==> src/rtl/ppt_pkg.sv <==
// Shared types and constants for the PPT firing-train sequencer and its helpers.
package ppt_pkg;

  typedef enum logic [1:0] {
    IDLE,
    FIRE,
    DONE
  } state_e;

  localparam int CLK_DIV_W = 5;
  localparam int TIME_W    = 14;
  localparam int COUNT_W   = 8;

  // Register-map power-on defaults, used for the shadow copies out of reset.
  localparam int CLK_DIV_DEF = 9;
  localparam int PERIOD_DEF  = 128;
  localparam int WIDTH_DEF   = 1;
  localparam int COUNT_DEF   = 16;

endpackage

==> src/rtl/ppt_prescaler.sv <==
// Time-base divider: one-clock tick every 2^(clk_div+1) clocks, restartable by clear.
module ppt_prescaler
  import ppt_pkg::*;
#(
  parameter int PRESC_W = 32
) (
  input  logic                 clk,
  input  logic                 rstn,
  input  logic [CLK_DIV_W-1:0] clk_div,
  input  logic                 clear,
  output logic                 tick
);

  logic [PRESC_W-1:0]   cnt;
  logic [PRESC_W-1:0]   terminal;
  logic [CLK_DIV_W-1:0] div_sat;

  // Divider selections beyond the counter width saturate to the longest period.
  always_comb begin
    div_sat = clk_div;
    if (int'(clk_div) > PRESC_W - 2) begin
      div_sat = CLK_DIV_W'(PRESC_W - 2);
    end
    terminal = (PRESC_W'(1) << (div_sat + CLK_DIV_W'(1))) - PRESC_W'(1);
  end

  assign tick = (cnt == terminal) && !clear;

  always_ff @(posedge clk or negedge rstn) begin
    if (!rstn) begin
      cnt <= '0;
    end else if (clear || (cnt == terminal)) begin
      cnt <= '0;
    end else begin
      cnt <= cnt + PRESC_W'(1);
    end
  end

endmodule

==> src/rtl/ppt_pulse_sequencer.sv <==
// PPT firing-train sequencer: emits count pulses of width ticks every period ticks,
// from a shadow copy of the register-map configuration taken at each run rising edge.
module ppt_pulse_sequencer #(
  parameter int PRESC_W = 32,
  parameter int TIME_W  = ppt_pkg::TIME_W,
  parameter int COUNT_W = ppt_pkg::COUNT_W
) (
  input  logic                          clk,
  input  logic                          rstn,
  input  logic [ppt_pkg::CLK_DIV_W-1:0] clk_div,
  input  logic [TIME_W-1:0]             period,
  input  logic [TIME_W-1:0]             width,
  input  logic [COUNT_W-1:0]            count,
  input  logic                          run,
  output logic                          pulse,
  output logic [COUNT_W-1:0]            count_done,
  output logic                          done,
  output logic                          busy
);
  import ppt_pkg::*;

  state_e               state, state_d;
  logic                 run_q;
  logic [CLK_DIV_W-1:0] clk_div_s, clk_div_d;
  logic [TIME_W-1:0]    period_s, period_d;
  logic [TIME_W-1:0]    width_s, width_d;
  logic [COUNT_W-1:0]   count_s, count_d;
  logic [TIME_W-1:0]    tick_cnt, tick_cnt_d;
  logic [COUNT_W-1:0]   count_done_d;
  logic                 pulse_d, done_d, busy_d;

  logic                 start, tick, last_tick;
  logic [TIME_W-1:0]    period_eff, width_eff, tick_next;
  logic [COUNT_W-1:0]   done_inc;

  assign start = run && !run_q;

  // Clamp so every period has at least one low tick; the shadows store the clamped values.
  always_comb begin
    period_eff = (period < TIME_W'(2)) ? TIME_W'(2) : period;
    width_eff  = (width > period_eff - TIME_W'(1)) ? period_eff - TIME_W'(1) : width;
  end

  ppt_prescaler #(
    .PRESC_W (PRESC_W)
  ) u_prescaler (
    .clk     (clk),
    .rstn    (rstn),
    .clk_div (clk_div_s),
    .clear   (start && (state == IDLE)),
    .tick    (tick)
  );

  always_comb begin
    state_d      = state;
    clk_div_d    = clk_div_s;
    period_d     = period_s;
    width_d      = width_s;
    count_d      = count_s;
    tick_cnt_d   = tick_cnt;
    count_done_d = count_done;
    pulse_d      = pulse;
    done_d       = done;
    busy_d       = busy;
    last_tick    = (tick_cnt == period_s - TIME_W'(1));
    tick_next    = last_tick ? '0 : tick_cnt + TIME_W'(1);
    done_inc     = count_done + COUNT_W'(1);

    case (state)
      IDLE: begin
        pulse_d = 1'b0;
        busy_d  = 1'b0;
        done_d  = 1'b0;
        if (start) begin
          clk_div_d    = clk_div;
          period_d     = period_eff;
          width_d      = width_eff;
          count_d      = count;
          tick_cnt_d   = '0;
          count_done_d = '0;
          if (count == '0) begin
            state_d = DONE;
            done_d  = 1'b1;
          end else begin
            state_d = FIRE;
            busy_d  = 1'b1;
            pulse_d = (width_eff != '0);
          end
        end
      end

      FIRE: begin
        if (tick) begin
          tick_cnt_d = tick_next;
          pulse_d    = (tick_next < width_s);
          if (last_tick) begin
            count_done_d = done_inc;
          end
        end
        // An abort wins over a simultaneous final tick, but the firing is still counted.
        if (!run) begin
          state_d = IDLE;
          pulse_d = 1'b0;
          busy_d  = 1'b0;
        end else if (tick && last_tick && (done_inc == count_s)) begin
          state_d = DONE;
          pulse_d = 1'b0;
          busy_d  = 1'b0;
          done_d  = 1'b1;
        end
      end

      DONE: begin
        pulse_d = 1'b0;
        busy_d  = 1'b0;
        if (!run) begin
          state_d = IDLE;
          done_d  = 1'b0;
        end
      end

      default: begin
        state_d = IDLE;
        pulse_d = 1'b0;
        busy_d  = 1'b0;
        done_d  = 1'b0;
      end
    endcase
  end

  always_ff @(posedge clk or negedge rstn) begin
    if (!rstn) begin
      state      <= IDLE;
      run_q      <= 1'b0;
      clk_div_s  <= CLK_DIV_W'(CLK_DIV_DEF);
      period_s   <= TIME_W'(PERIOD_DEF);
      width_s    <= TIME_W'(WIDTH_DEF);
      count_s    <= COUNT_W'(COUNT_DEF);
      tick_cnt   <= '0;
      count_done <= '0;
      pulse      <= 1'b0;
      done       <= 1'b0;
      busy       <= 1'b0;
    end else begin
      state      <= state_d;
      run_q      <= run;
      clk_div_s  <= clk_div_d;
      period_s   <= period_d;
      width_s    <= width_d;
      count_s    <= count_d;
      tick_cnt   <= tick_cnt_d;
      count_done <= count_done_d;
      pulse      <= pulse_d;
      done       <= done_d;
      busy       <= busy_d;
    end
  end

endmodule

==> config.mk <==
export PLATFORM = asap7
export DESIGN_NAME = ppt_pulse_sequencer
export DESIGN_NICKNAME = d
export VERILOG_FILES = /design/src/rtl/ppt_pkg.sv /design/src/rtl/ppt_prescaler.sv /design/src/rtl/ppt_pulse_sequencer.sv
export SDC_FILE = /design/constraint.sdc
export NUM_CORES = 1
export LEC_CHECK = 0
export ABC_CLOCK_PERIOD_IN_PS = 844
export BUFFER_PORTS_ARGS = -buffer_cell BUFx2_ASAP7_75t_R
export CAP_MARGIN = 10
export CELL_PAD_IN_SITES_DETAIL_PLACEMENT = 0
export CELL_PAD_IN_SITES_GLOBAL_PLACEMENT = 1
export CORE_MARGIN = 1.2
export CORE_UTILIZATION = 40
export CORNER = TC
export DETAILED_ROUTE_END_ITERATION = 8
export PLACE_DENSITY = 0.77
export SYNTH_ARGS = -nofsm -noshare
export SYNTH_HDL_FRONTEND = slang
export SYNTH_SLANG_ARGS = --single-unit
export TNS_END_PERCENT = 10
==> constraint.sdc <==
# times in ps, capacitances in fF
create_clock -name clk -period 844 [get_ports clk]
set_input_delay 211 -clock clk [delete_from_list [all_inputs] [get_ports clk]]
set_output_delay 211 -clock clk [all_outputs]
set_load 10 [all_outputs]
# Yosys cells after proc, flatten, opt, wreduce, memory -nomap -nowiden
# Cells that the tools add are included.
# word_totals
reg_bits	101
inputBits	44
out_inout_bits	11
elab_cells	89
# classes
n_addsub	7
order_cmp	4
eq_ne	13
shifts	1
muxes	35
reduce_logical	17
# op_table
op	count
two-way mux 14 bit	5
adder 32 x 1 -> 32 bit (second input constant)	1
equality test 32 bit	1
two-way mux 32 bit	1
left shift 1 x 5 -> 32 bit (first input constant)	1
subtractor 32 x 2 -> 32 bit (second input constant)	1
one-hot mux 14 bit (2 select lines)	1
subtractor 14 x 1 -> 14 bit (second input constant)	2
two-way mux 8 bit	3
one-hot mux 8 bit (2 select lines)	1
adder 14 x 1 -> 14 bit (second input constant)	1
equality test 14 bit	1
> comparator 14 bit	1
< comparator 14 bit	1
< comparator 14 x 2 -> 1 bit (second input constant)	1
two-way mux 1 bit	14
nonzero test 14 bit	1
inequality test 2 bit (second input constant)	6
two-way mux 2 bit	5
AND reduction 3 bit	3
adder 8 x 1 -> 8 bit (second input constant)	1
equality test 8 bit	1
zero test 8 bit	1
one-hot mux 2 bit (3 select lines)	1
other kinds (16)	22

# Depth between registers and ports, before layout
# Gate-level depths: netlist of the first run.
# logic_depth
ltp_word	12
depth_mapped	15
mapped_depth_nobuf	11

# Hierarchy
# From an unflattened synthesis of the first run, not the netlist that was laid out.
# unflattened
hier_cells	931
hier_area_um2	120.693
# modules_own_cells
module	n_inst	cells_each	area_each_um2
ppt_pulse_sequencer	1	671	85.206
ppt_prescaler	1	260	35.488

# Least setup slack after synthesis of the first run
# Ideal clock, no wire load.
# synth_timing
path_kind	input -> register
from	input period[1]
to	register width_s[6]
setup_ps	25.9
arrival_time_ps	645.4
required_ps	818.1
setup_slack_ps	172.7
stages	15
path_cell_list	BUFx2 -> OR5x1 -> BUFx2 -> OR3x1 -> BUFx2 -> AO21x1 -> AO33x2 -> AO32x1 -> AO32x1 -> AO21x1 -> NAND2x1 -> BUFx2 -> NAND2x1 -> OA211x2 -> AOI21x1
# synth_between
elab_chain_cells	5
# synth_rtl
item	line	source
start, declared	ppt_pulse_sequencer.sv:11	input logic [TIME_W-1:0] period,
< comparator 14 x 2 -> 1 bit	ppt_pulse_sequencer.sv:40	period_eff = (period < TIME_W'(2)) ? TIME_W'(2) : period;
two-way mux 14 bit *	ppt_pulse_sequencer.sv:40	
subtractor 14 x 1 -> 14 bit *	ppt_pulse_sequencer.sv:41	width_eff = (width > period_eff - TIME_W'(1)) ? period_eff - TIME_W'(1) : width;
> comparator 14 bit	ppt_pulse_sequencer.sv:41	
two-way mux 14 bit *	ppt_pulse_sequencer.sv:41	
end signal, assigned	ppt_pulse_sequencer.sv:137	width_s <= TIME_W'(WIDTH_DEF);
end signal, assigned	ppt_pulse_sequencer.sv:149	width_s <= width_d;
end, declared	ppt_pulse_sequencer.sv:26	logic [TIME_W-1:0] width_s, width_d;
# Every way passes the cells marked *; elsewhere a longest branch is shown, timed or not.
# A chain may end at the register's enable or synchronous reset.

# Final worst setup path of the first run
# layout_timing
from	input period[1]
to	register width_s[2]
# Same word-level chain as after synthesis.

==> results of run 1 <==
-- flip-flops by register name, indices dropped and copies added, names as in the netlist --
name,flops
u_prescaler.cnt,32
run_q,1
clk_div_s,5
pulse,1
count_done,8
period_s,14
tick_cnt,14
count_s,8
busy,1
done,1
width_s,14
state,2
-- final cells by class --
| type | count | area (sq um) |
|---|---|---|
| Clock buffer | 10 | 1.12 |
| Clock inverter | 6 | 0.875 |
| Fill cell | 1589 | 163 |
| Inverter | 82 | 3.59 |
| Multi-Input combinational cell | 697 | 73.5 |
| Sequential cell | 101 | 38.3 |
| Tap cell | 126 | 3.67 |
| Tie cell | 101 | 4.42 |
| Timing Repair Buffer | 60 | 4.53 |
-- final timing paths --
| check | slack [ps] | start | endpoint | cells past startpoint |
|---|---|---|---|---|
| min | 57 | pulse | pulse | 1 |
| min reg2reg | 57 | pulse | pulse | 1 |
| max in group asynchronous | 529 | rstn | period_s[7] | 2 |
| max reg2reg | 183 | u_prescaler.cnt[1] | u_prescaler.cnt[31] | 11 |
| min in group asynchronous | 165 | rstn | u_prescaler.cnt[28] | 1 |
| max | 173 | period[1] | width_s[2] | 12 |
-- layer usage --
layer | vias up | global-route usage
M7 | - | 0
M6 | 0 | 0
M5 | 0 | 0.0151
M4 | 35 | 0.0176
M3 | 394 | 0.166
M2 | 5023 | 0.187
M1 | 3459 | -
-- power by group --
group	internal [uW]	switching [uW]
logic	117	95.9
registers	139	51.4
clock network	29.2	54.5
total	285	202
-- stage by stage --
step,cell area (sq um),hold slack (ps),total power [uW],setup WS (ps)
floorplan,124,54.9,380,173
global placement,128,57.3,405,103
detailed placement,128,57.7,407,100
CTS,130,56.4,489,179
global route,130,58.0,507,156
finish,130,56.5,487,173
-- cells in the mapped netlist, drive strengths merged --
cell / number / share of area
XOR2: 18 / 0.024
NOR2: 48 / 0.035
AO32: 7 / 0.0068
AOI211: 3 / 0.0044
OA31: 4 / 0.0073
OAI21: 29 / 0.028
AOI22: 4 / 0.0049
BUF: 60 / 0.037
AO31: 5 / 0.0097
XNOR2: 41 / 0.055
OAI22: 3 / 0.0036
AND2: 41 / 0.030
OA211: 34 / 0.033
AOI21: 23 / 0.022
AND3: 62 / 0.045
NOR3: 5 / 0.0067
AND5: 18 / 0.018
INV: 82 / 0.030
NAND3: 4 / 0.0054
AOI221: 2 / 0.0034
OR3: 47 / 0.034
AND4: 13 / 0.011
DFFASRHQN: 101 / 0.32
AO33: 2 / 0.0024
OR5: 14 / 0.014
MAJ: 1 / 0.0011
AO21: 115 / 0.084
TIEHI: 1 / 0.00036
AO221: 3 / 0.0036
OR4: 20 / 0.017
AO22: 7 / 0.0077
NAND2: 59 / 0.043
OA21: 35 / 0.030
OR2: 27 / 0.020
OA33: 1 / 0.0012
OA22: 2 / 0.0024
-- cell families after synthesis --
| family | synth area share |
|---|---|
| buffers and inverters | 0.0665 |
| other | 0.000365 |
| AO/OA/AOI/OAI | 0.255 |
| flip-flops | 0.319 |
| adder cells (fa/ha/maj) | 0.00109 |
| XOR/XNOR | 0.0790 |
| AND/OR/NAND/NOR | 0.279 |
==> summary.txt, run 1 <==
Final layout
  • Most common cell after layout, fill and taps aside: AO21x1
  • ANT cells: 0
  • Layout net count: 1096
  • Area grow syn2layout: 8.50%
  • Share of cells above drive strength 1: 0.272
  • Finished Layout Cells: 1183
  • Commonest non-fill, non-tap cells in the layout: 115 x AO21x1, 101 x DFFASRHQNx1, 101 x TIEHIx1
  • Final core occ: 0.444

Synth
  • Seq/Total Area, Yosys: 0.319
  • Cells after Synth: 941
  • Synth Register Bits: 101
  • Netlist Area Pre-Place: 120 sq um
  • Post-synth cell types: 37
  • Average cell area after synthesis: 0.127 sq um
  • Yosys Warn Count: 1

Clocking
  • CTS clk-pin slew, worst paths: 33 ps
  • CTS sink cnt: 101
  • Post-CTS Resized: 0
  • CTS tree: built
  • CTS Buf Count: 9
  • Postcts setup bufs: 0
  • Clk Latency, worst-skew pair: 71 ps
  • Clock buffer depth: 2
  • Hold-fix buffers, CTS: 0
  • Clock root buffer: BUFx4
  • Htree depth: 3

Worst setup path
  • Slowest cell on the critical path: NAND2x1
  • Critical path buffers and inverters: 1
  • Crit. End Element: register
  • Most numerous cell on the critical path: NAND2x1
  • Crit-path max FO: 20
  • Largest delay share family, worst path: simple AND/OR/NAND/NOR gates
  • CP Launch Type: input port
  • Critical Path AT: 720 ps
  • CP Class: input port to register
  • Required @ worst endpoint: 892 ps
  • Max stage delay on crit path: 91 ps
  • Critical path, cell by cell: BUFx2 > OR5x1 > OR3x1 > AO21x1 > AND2x2 > AOI22x1 > AND5x1 > NAND2x1 > NAND2x1 > NAND2x1 > OA211x2 > AOI21x1

Floorplan
  • Starting Density: 0.409
  • Std cell rows: 63
  • Die W: 19.7 um
  • Die area: 388 sq um
  • CORE AREA: 293 sq um
  • Die height: 19.7 um
  • # IOs: 55

Timing
  • Tcrit/Tclk final: 0.795
  • Total negative slack: 0 ps
  • Clk_skew: 6.60 ps
  • Max-Slew Margin vs Limit: 0.327
  • Final Max Slew Viols: 0
  • Slew of the pin with the lowest slew margin: 215 ps
  • Fin crit period: 671 ps
  • RSZ-0062 raised after global routing: false
  • Setup violators final: 0
  • Final hold vios: 0
  • Fmax: 1490 MHz

Route
  • Wl on M2: 1030 um
  • DRT Wirelength: 2540 um
  • M4 routed WL: 165 um
  • Residual DRC count: 0
  • Via count: 8911
  • DR pass1 iterations: 4
  • Vias/cell: 7.53
  • Top sig layer: M5
  • Drt initial violations: 226
  • Remaining antenna violation count: 0
  • Drt wl/cell: 2.15 um
  • M3 routed WL: 1290 um

Power and ir drop
  • Leak: 0.0923 uW
  • Max VDD drop: 1.33 mV
  • Pwr/cell area: 3740 nW/um^2

Placement
  • Placed Cells: 1167
  • Routability-driven placement congestion ratio: 0.539
  • Buffers added on ports: 54
  • Post-DP HPWL: 1920 um

Job
  • Max-Cap Viols: 0

Hold path
  • Min-Delay Path Class: register to register

GRT
  • Pin count of the biggest net entering global routing: 63
  • Global route overflow: 0
  • Vias in the first global route: 8026
  • GRT Total Usage: 0.0796
  • Global-route wire length before repair: 4050 um

Run status
  • Outcome: finished, final reports clean
Note: power is estimated with default switching activity, not from simulation.
==> run 2: changes to the inputs <==
ABC_AREA = 1   (was default)
ABC_CLOCK_PERIOD_IN_PS = 700   (was 844)
clock period = 700 ps   (was 844 ps; I/O delays follow)
==> run 2 against run 1 <==
  * Core utilization rose by 0.11 points
  * Sequential share of layout area shrank 2.7 points
  * Die area increased by 8.0%
  * Clock skew fell by 0.62 ps
  * Highest routed layer unchanged
  * Combinational power rose to 2.8 times the previous value
  * Clock power rose by 17%
  * Critical path depth grew 7
  * Power increased by 100%
  * Synthesized cell count up 13%
==> summary.txt, run 2 <==
Worst setup path
  • Critical Path AT: 707 ps
  • Reg-to-Reg Start: clk_div_s[0]
  • Crit. End Element: register
  • CP Launch Type: register
  • Worst setup path startpoint: clk_div_s[0]
  • CP Class: register to register
  • Crit-path max FO: 29
  • FF-to-FF setup slack: 46 ps
  • Required @ worst endpoint: 752 ps

Synth
  • Seq/Total Area, Yosys: 0.293
  • Most frequent cell after synthesis: INVx1
  • Netlist Area Pre-Place: 131 sq um
  • Post-synth cell types: 37
  • Post-synth top area share: 0.293
  • Commonest cells post-synth: 154 x INVx1, 140 x NAND2x1, 125 x NOR2x1
  • Yosys Warn Count: 1
  • Synth Flop Type: DFFASRHQNx1
  • Post-synth top area cell: DFFASRHQNx1
  • Synth Register Bits: 101
  • Cells after Synth: 1066
  • Average cell area after synthesis: 0.123 sq um
  • Ys async rst share: 1.00
  • Main area contributors after synthesis: DFFASRHQNx1 29%, NAND2x1 9.4%, NOR2x1 8.4%

Timing
  • Tcrit/Tclk final: 0.935
  • Fin crit period: 654 ps
  • Clk_skew: 5.99 ps
  • Slew of the pin with the lowest slew margin: 193 ps
  • Hold slack: 55.1 ps
  • Fmax: 1530 MHz
  • Final hold vios: 0
  • Final Max Slew Viols: 0
  • Worst Setup Slack, final: 45.7 ps
  • Setup violators final: 0
  • RSZ-0062 raised after global routing: false
  • Total negative slack: 0 ps
  • Max-Slew Margin vs Limit: 0.396

Power and ir drop
  • Switching power: 455 uW
  • Max VDD drop: 1.92 mV
  • Sw frac: 0.464
  • Leak: 0.0956 uW
  • Part of the power in the clock network: 0.100
  • Pwr/cell area: 6850 nW/um^2
  • Combinational power share: 0.615
  • Int Power: 524 uW
  • Power share of the sequential group: 0.284

Floorplan
  • CORE AREA: 321 sq um
  • Die area: 419 sq um
  • Die W: 20.5 um
  • # IOs: 55
  • Die height: 20.5 um
  • Starting Density: 0.407
  • Std cell rows: 66

Clocking
  • Hold-fix buffers, CTS: 0
  • CTS sink cnt: 101
  • Clk Latency, worst-skew pair: 69 ps
  • Post-CTS Resized: 0
  • Clock root buffer: BUFx4
  • CTS clk-pin slew, worst paths: 32 ps
  • Clock buffer depth: 2
  • Postcts setup bufs: 0
  • CTS tree: built
  • CTS Buf Count: 9
  • Htree depth: 3

Placement
  • Dpl cell area: 141 sq um
  • Routability-driven placement congestion ratio: 0.545
  • Post-DP HPWL: 2110 um
  • Placed Cells: 1335
  • Place WS: 6.46 ps
  • Buffers added on ports: 54

Final layout
  • Finished Layout Cells: 1351
  • Area grow syn2layout: 9.34%
  • Design area: 143 sq um
  • Max FFs per register: 32
  • Share of cells above drive strength 1: 0.199
  • ANT cells: 0
  • Most common cell after layout, fill and taps aside: INVx1
  • Commonest non-fill, non-tap cells in the layout: 154 x INVx1, 140 x NAND2x1, 125 x NOR2x1
  • Biggest register: u_prescaler.cnt
  • Layout net count: 1258

Hold path
  • Min-Delay Path Class: register to register
  • Hold path start: tick_cnt[8]

Route
  • DR pass1 iterations: 4
  • Drt wl/cell: 1.93 um
  • Vias/cell: 6.69
  • DRT Wirelength: 2610 um
  • Residual DRC count: 0
  • Via count: 9032
  • Drt initial violations: 209
  • Remaining antenna violation count: 0

Job
  • Max-Cap Viols: 0

GRT
  • Pin count of the biggest net entering global routing: 50
  • Global route overflow: 0
  • Vias in the first global route: 8470
  • GRT Total Usage: 0.0775
  • Global-route wire length before repair: 4190 um

Run status
  • Outcome: finished, final reports clean
run 2: changes by cell type in the layout (fill, tap and decap cells not counted), sizes merged, moves of 21 or more:
| cell | change |
|---|---|
| NAND2 | +92 |
| NOR2 | +85 |
| INV | +74 |
| OAI21 | +52 |
| XOR2 | +47 |
| AO21 | -37 |
| OA211 | -34 |
| XNOR2 | -30 |
| OR3 | -29 |
| OR2 | -25 |
| AOI21 | +24 |
| NAND3 | +24 |
| OA21 | -21 |
run 2: through the flow:
stage	util	total power, uW
floorplan	-	819
global placement	0.439	885
detailed placement	0.439	887
CTS	0.445	984
global route	0.445	1020
finish	0.445	979
run 2: final cells by class:
type,count,area (sq um)
clock inverter,5,0.729
tap,132,3.85
tie,101,4.42
multi-input combinational,770,81.9
fill,1744,178
clock buffer,11,1.20
inverter,157,6.91
sequential,101,38.3
timing repair buffer,74,5.76
run 2: power by group through the flow:
stage	clock, uW	combinational, uW	sequential [uW]
global placement	0	601	283
finish	98.3	603	278
CTS	100	605	279
floorplan	0	550	269
global route	105	632	284
detailed placement	0	604	283
run 2: routing by layer:
layer  up-vias  global-route usage  routed length (um)  share of wire
M4          42              0.0135                 148          0.057
M1        3618                   -                   -              -
M7           -                   0                   0              0
M3         314               0.171                1390           0.53
M5           0              0.0141                  46          0.018
M2        5058               0.175                1030           0.39
M6           0                   0                   0              0
run 2: final timing paths:
path,to,depth (start not counted)
setup / recovery,u_prescaler.cnt[26],19
hold / removal,tick_cnt[8],1
setup reg to reg,u_prescaler.cnt[26],19
hold reg to reg,tick_cnt[8],1
max in group asynchronous,width_s[0],2
min in group asynchronous,u_prescaler.cnt[9],1
run 2: critical path: stages (launching register included):
cell	delay [ps]
DFFASRHQNx1	98
INVx2	36
AND3x1	34
AO21x2	31
INVx2	17
AO21x1	37
NOR2x1	22
NAND2x1	20
NOR2x1	19
NAND2x1	12
XOR2x2	35
NOR2x1	12
NAND3x1	26
INVx1	15
NAND2x1	19
AND2x2	26
BUFx3	46
INVx1	70
AO21x1	40
NOR2x1	11
run 2: logic make-up after synthesis:
family	Yosys count	share of synthesized area
other	1	0.000334
buffers and inverters	194	0.0810
XOR/XNOR	76	0.0932
adder cells (fa/ha/maj)	3	0.00301
AO/OA/AOI/OAI	226	0.185
flip-flops	101	0.293
AND/OR/NAND/NOR	465	0.345
==> run 3: changes to the inputs <==
ABC_CLOCK_PERIOD_IN_PS = 650   (was 700)
clock period = 650 ps   (was 700 ps; I/O delays follow)
==> run 3 against run 2 <==
  * Wire length down 1.1%
  * Cell area grew 0.97%
  * Sequential power increased by 6%
  * Count of clock-buffer cells in the layout up 2
  * Worst hold slack gained 0.26 ps
  * Die area unchanged
  * Sequential share of layout area fell by 0.26 points
  * Non-clock buffer count increased by 15
  * Critical path depth unchanged
==> summary.txt, run 3 (same netlist as run 2, synthesis figures left out) <==
Run status
  • Outcome: finished, final reports clean

Route
  • DRT Wirelength: 2580 um
  • M3 routed WL: 1370 um
  • DR pass1 iterations: 3
  • Drt initial violations: 183
  • Wl on M2: 1020 um
  • Residual DRC count: 0
  • Via count: 8944
  • M4 routed WL: 140 um
  • Vias/cell: 6.55
  • Drt wl/cell: 1.89 um
  • Remaining antenna violation count: 0

Timing
  • Fmax: 1620 MHz
  • Max-Slew Margin vs Limit: 0.398
  • Slew of the pin with the lowest slew margin: 193 ps
  • RSZ-0062 raised after global routing: false
  • Setup violators final: 0
  • Fin crit period: 619 ps
  • Tcrit/Tclk final: 0.952
  • Clk_skew: 6.23 ps
  • Total negative slack: 0 ps
  • Final Max Slew Viols: 0
  • Final hold vios: 0

Clocking
  • Clk Latency, worst-skew pair: 69 ps
  • Hold-fix buffers, CTS: 0
  • CTS sink cnt: 101
  • Clock buffer depth: 2
  • Htree depth: 3
  • Clock root buffer: BUFx4
  • CTS tree: built
  • Post-CTS Resized: 0
  • Postcts setup bufs: 0
  • CTS clk-pin slew, worst paths: 33 ps
  • CTS Buf Count: 9

Final layout
  • Commonest non-fill, non-tap cells in the layout: 154 x INVx1, 140 x NAND2x1, 125 x NOR2x1
  • Biggest register: u_prescaler.cnt
  • Layout net count: 1273
  • Share of cells above drive strength 1: 0.208
  • Max FFs per register: 32
  • Finished Layout Cells: 1366
  • ANT cells: 0
  • Area grow syn2layout: 10.4%
  • Most common cell after layout, fill and taps aside: INVx1

Worst setup path
  • CP Class: register to register
  • CP Launch Type: register
  • Required @ worst endpoint: 701 ps
  • Worst Reg-to-Reg Cells: 19
  • Crit-path max FO: 16
  • Critical Path AT: 670 ps
  • Crit. End Element: register

Hold path
  • Hold Path Depth: 1
  • Min-Delay Path Class: register to register

Power and ir drop
  • Power share of the sequential group: 0.279
  • Combinational power share: 0.616
  • Int Power: 577 uW
  • Switching power: 486 uW
  • Leak: 0.0980 uW
  • Max VDD drop: 1.97 mV
  • Pwr/cell area: 7360 nW/um^2
  • Sw frac: 0.457
  • Final Power: 1060 uW
  • Part of the power in the clock network: 0.105

Placement
  • Routability-driven placement congestion ratio: 0.541
  • Post-DP HPWL: 2110 um
  • Buffers added on ports: 54
  • Placed Cells: 1350

Floorplan
  • Std cell rows: 66
  • Starting Density: 0.407
  • # IOs: 55
  • Die W: 20.5 um
  • Die area: 419 sq um
  • CORE AREA: 321 sq um
  • Die height: 20.5 um

GRT
  • Pin count of the biggest net entering global routing: 58
  • GRT Total Usage: 0.0769
  • Global route overflow: 0
  • Vias in the first global route: 8429
  • Global-route wire length before repair: 4170 um

Job
  • Max-Cap Viols: 0
-- run 3: cell count changes in the layout (fill, tap and decap cells not counted) --
| cell | before | now |
|---|---|---|
| BUFx3 | 20 | 33 |
| BUFx6f | 1 | 3 |
| BUFx10 | 1 | 2 |
| BUFx8 | 0 | 1 |
| CKINVDCx6p67 | 1 | 0 |
| INVx3 | 1 | 0 |
-- run 3: final timing paths --
check / startpoint / to / slack, ps
min reg2reg: tick_cnt[8] / tick_cnt[8] / 55
min in group asynchronous: rstn / u_prescaler.cnt[3] / 119
min: tick_cnt[8] / tick_cnt[8] / 55
max: clk_div_s[2] / tick_cnt[12] / 31
max reg2reg: clk_div_s[2] / tick_cnt[12] / 31
max in group asynchronous: rstn / width_s[8] / 421
-- run 3: layout make-up --
cell class                 count  area [sq um]
fill                        1767           177
inverter                     157          6.91
multi-input combinational    770          81.9
tap                          132          3.85
sequential                   101          38.3
clock buffer                  13          1.57
clock inverter                 3         0.306
tie                          101          4.42
timing repair buffer          89          7.19
-- run 3: power groups by stage --
stage / Combinational [uW] / Clock, uW / Sequential [uW]
after floorplan: 592 / 0 / 289
after global placement: 652 / 0 / 302
after detailed placement: 656 / 0 / 302
after CTS: 658 / 115 / 297
after global routing: 688 / 120 / 302
final: 655 / 112 / 296
-- run 3: critical path: stages (launching register included) --
cell	delay, ps
DFFASRHQNx1	90
NOR2x1	30
AND3x1	26
AO21x2	33
INVx2	19
AO21x1	34
NOR2x1	22
NAND2x1	24
NOR2x1	21
NAND2x1	15
XOR2x2	29
NOR2x1	14
NAND3x1	17
INVx1	14
NAND2x1	15
AND2x2	43
AO21x1	34
BUFx3	30
INVx1	48
OA21x2	37
-- run 3: per-layer routing --
metal	part of all wire	vias to the layer above	track usage
M4	0.054	39	0.0134
M3	0.53	278	0.168
M7	0	-	0
M1	-	3648	-
M2	0.40	4979	0.175
M5	0.019	0	0.0148
M6	0	0	0
-- run 3: through the flow --
| stage | setup WS (ps) | utilization | area (sq um) | hold slack (ps) |
|---|---|---|---|---|
| after floorplan | 6.78 | - | 135 | 54.8 |
| after global placement | 8.46 | 0.443 | 143 | 56.7 |
| after detailed placement | 3.71 | 0.443 | 143 | 57.3 |
| after CTS | 30.4 | 0.449 | 144 | 55.7 |
| after global routing | 3.63 | 0.449 | 144 | 57.4 |
| final | 31.3 | 0.449 | 144 | 55.4 |
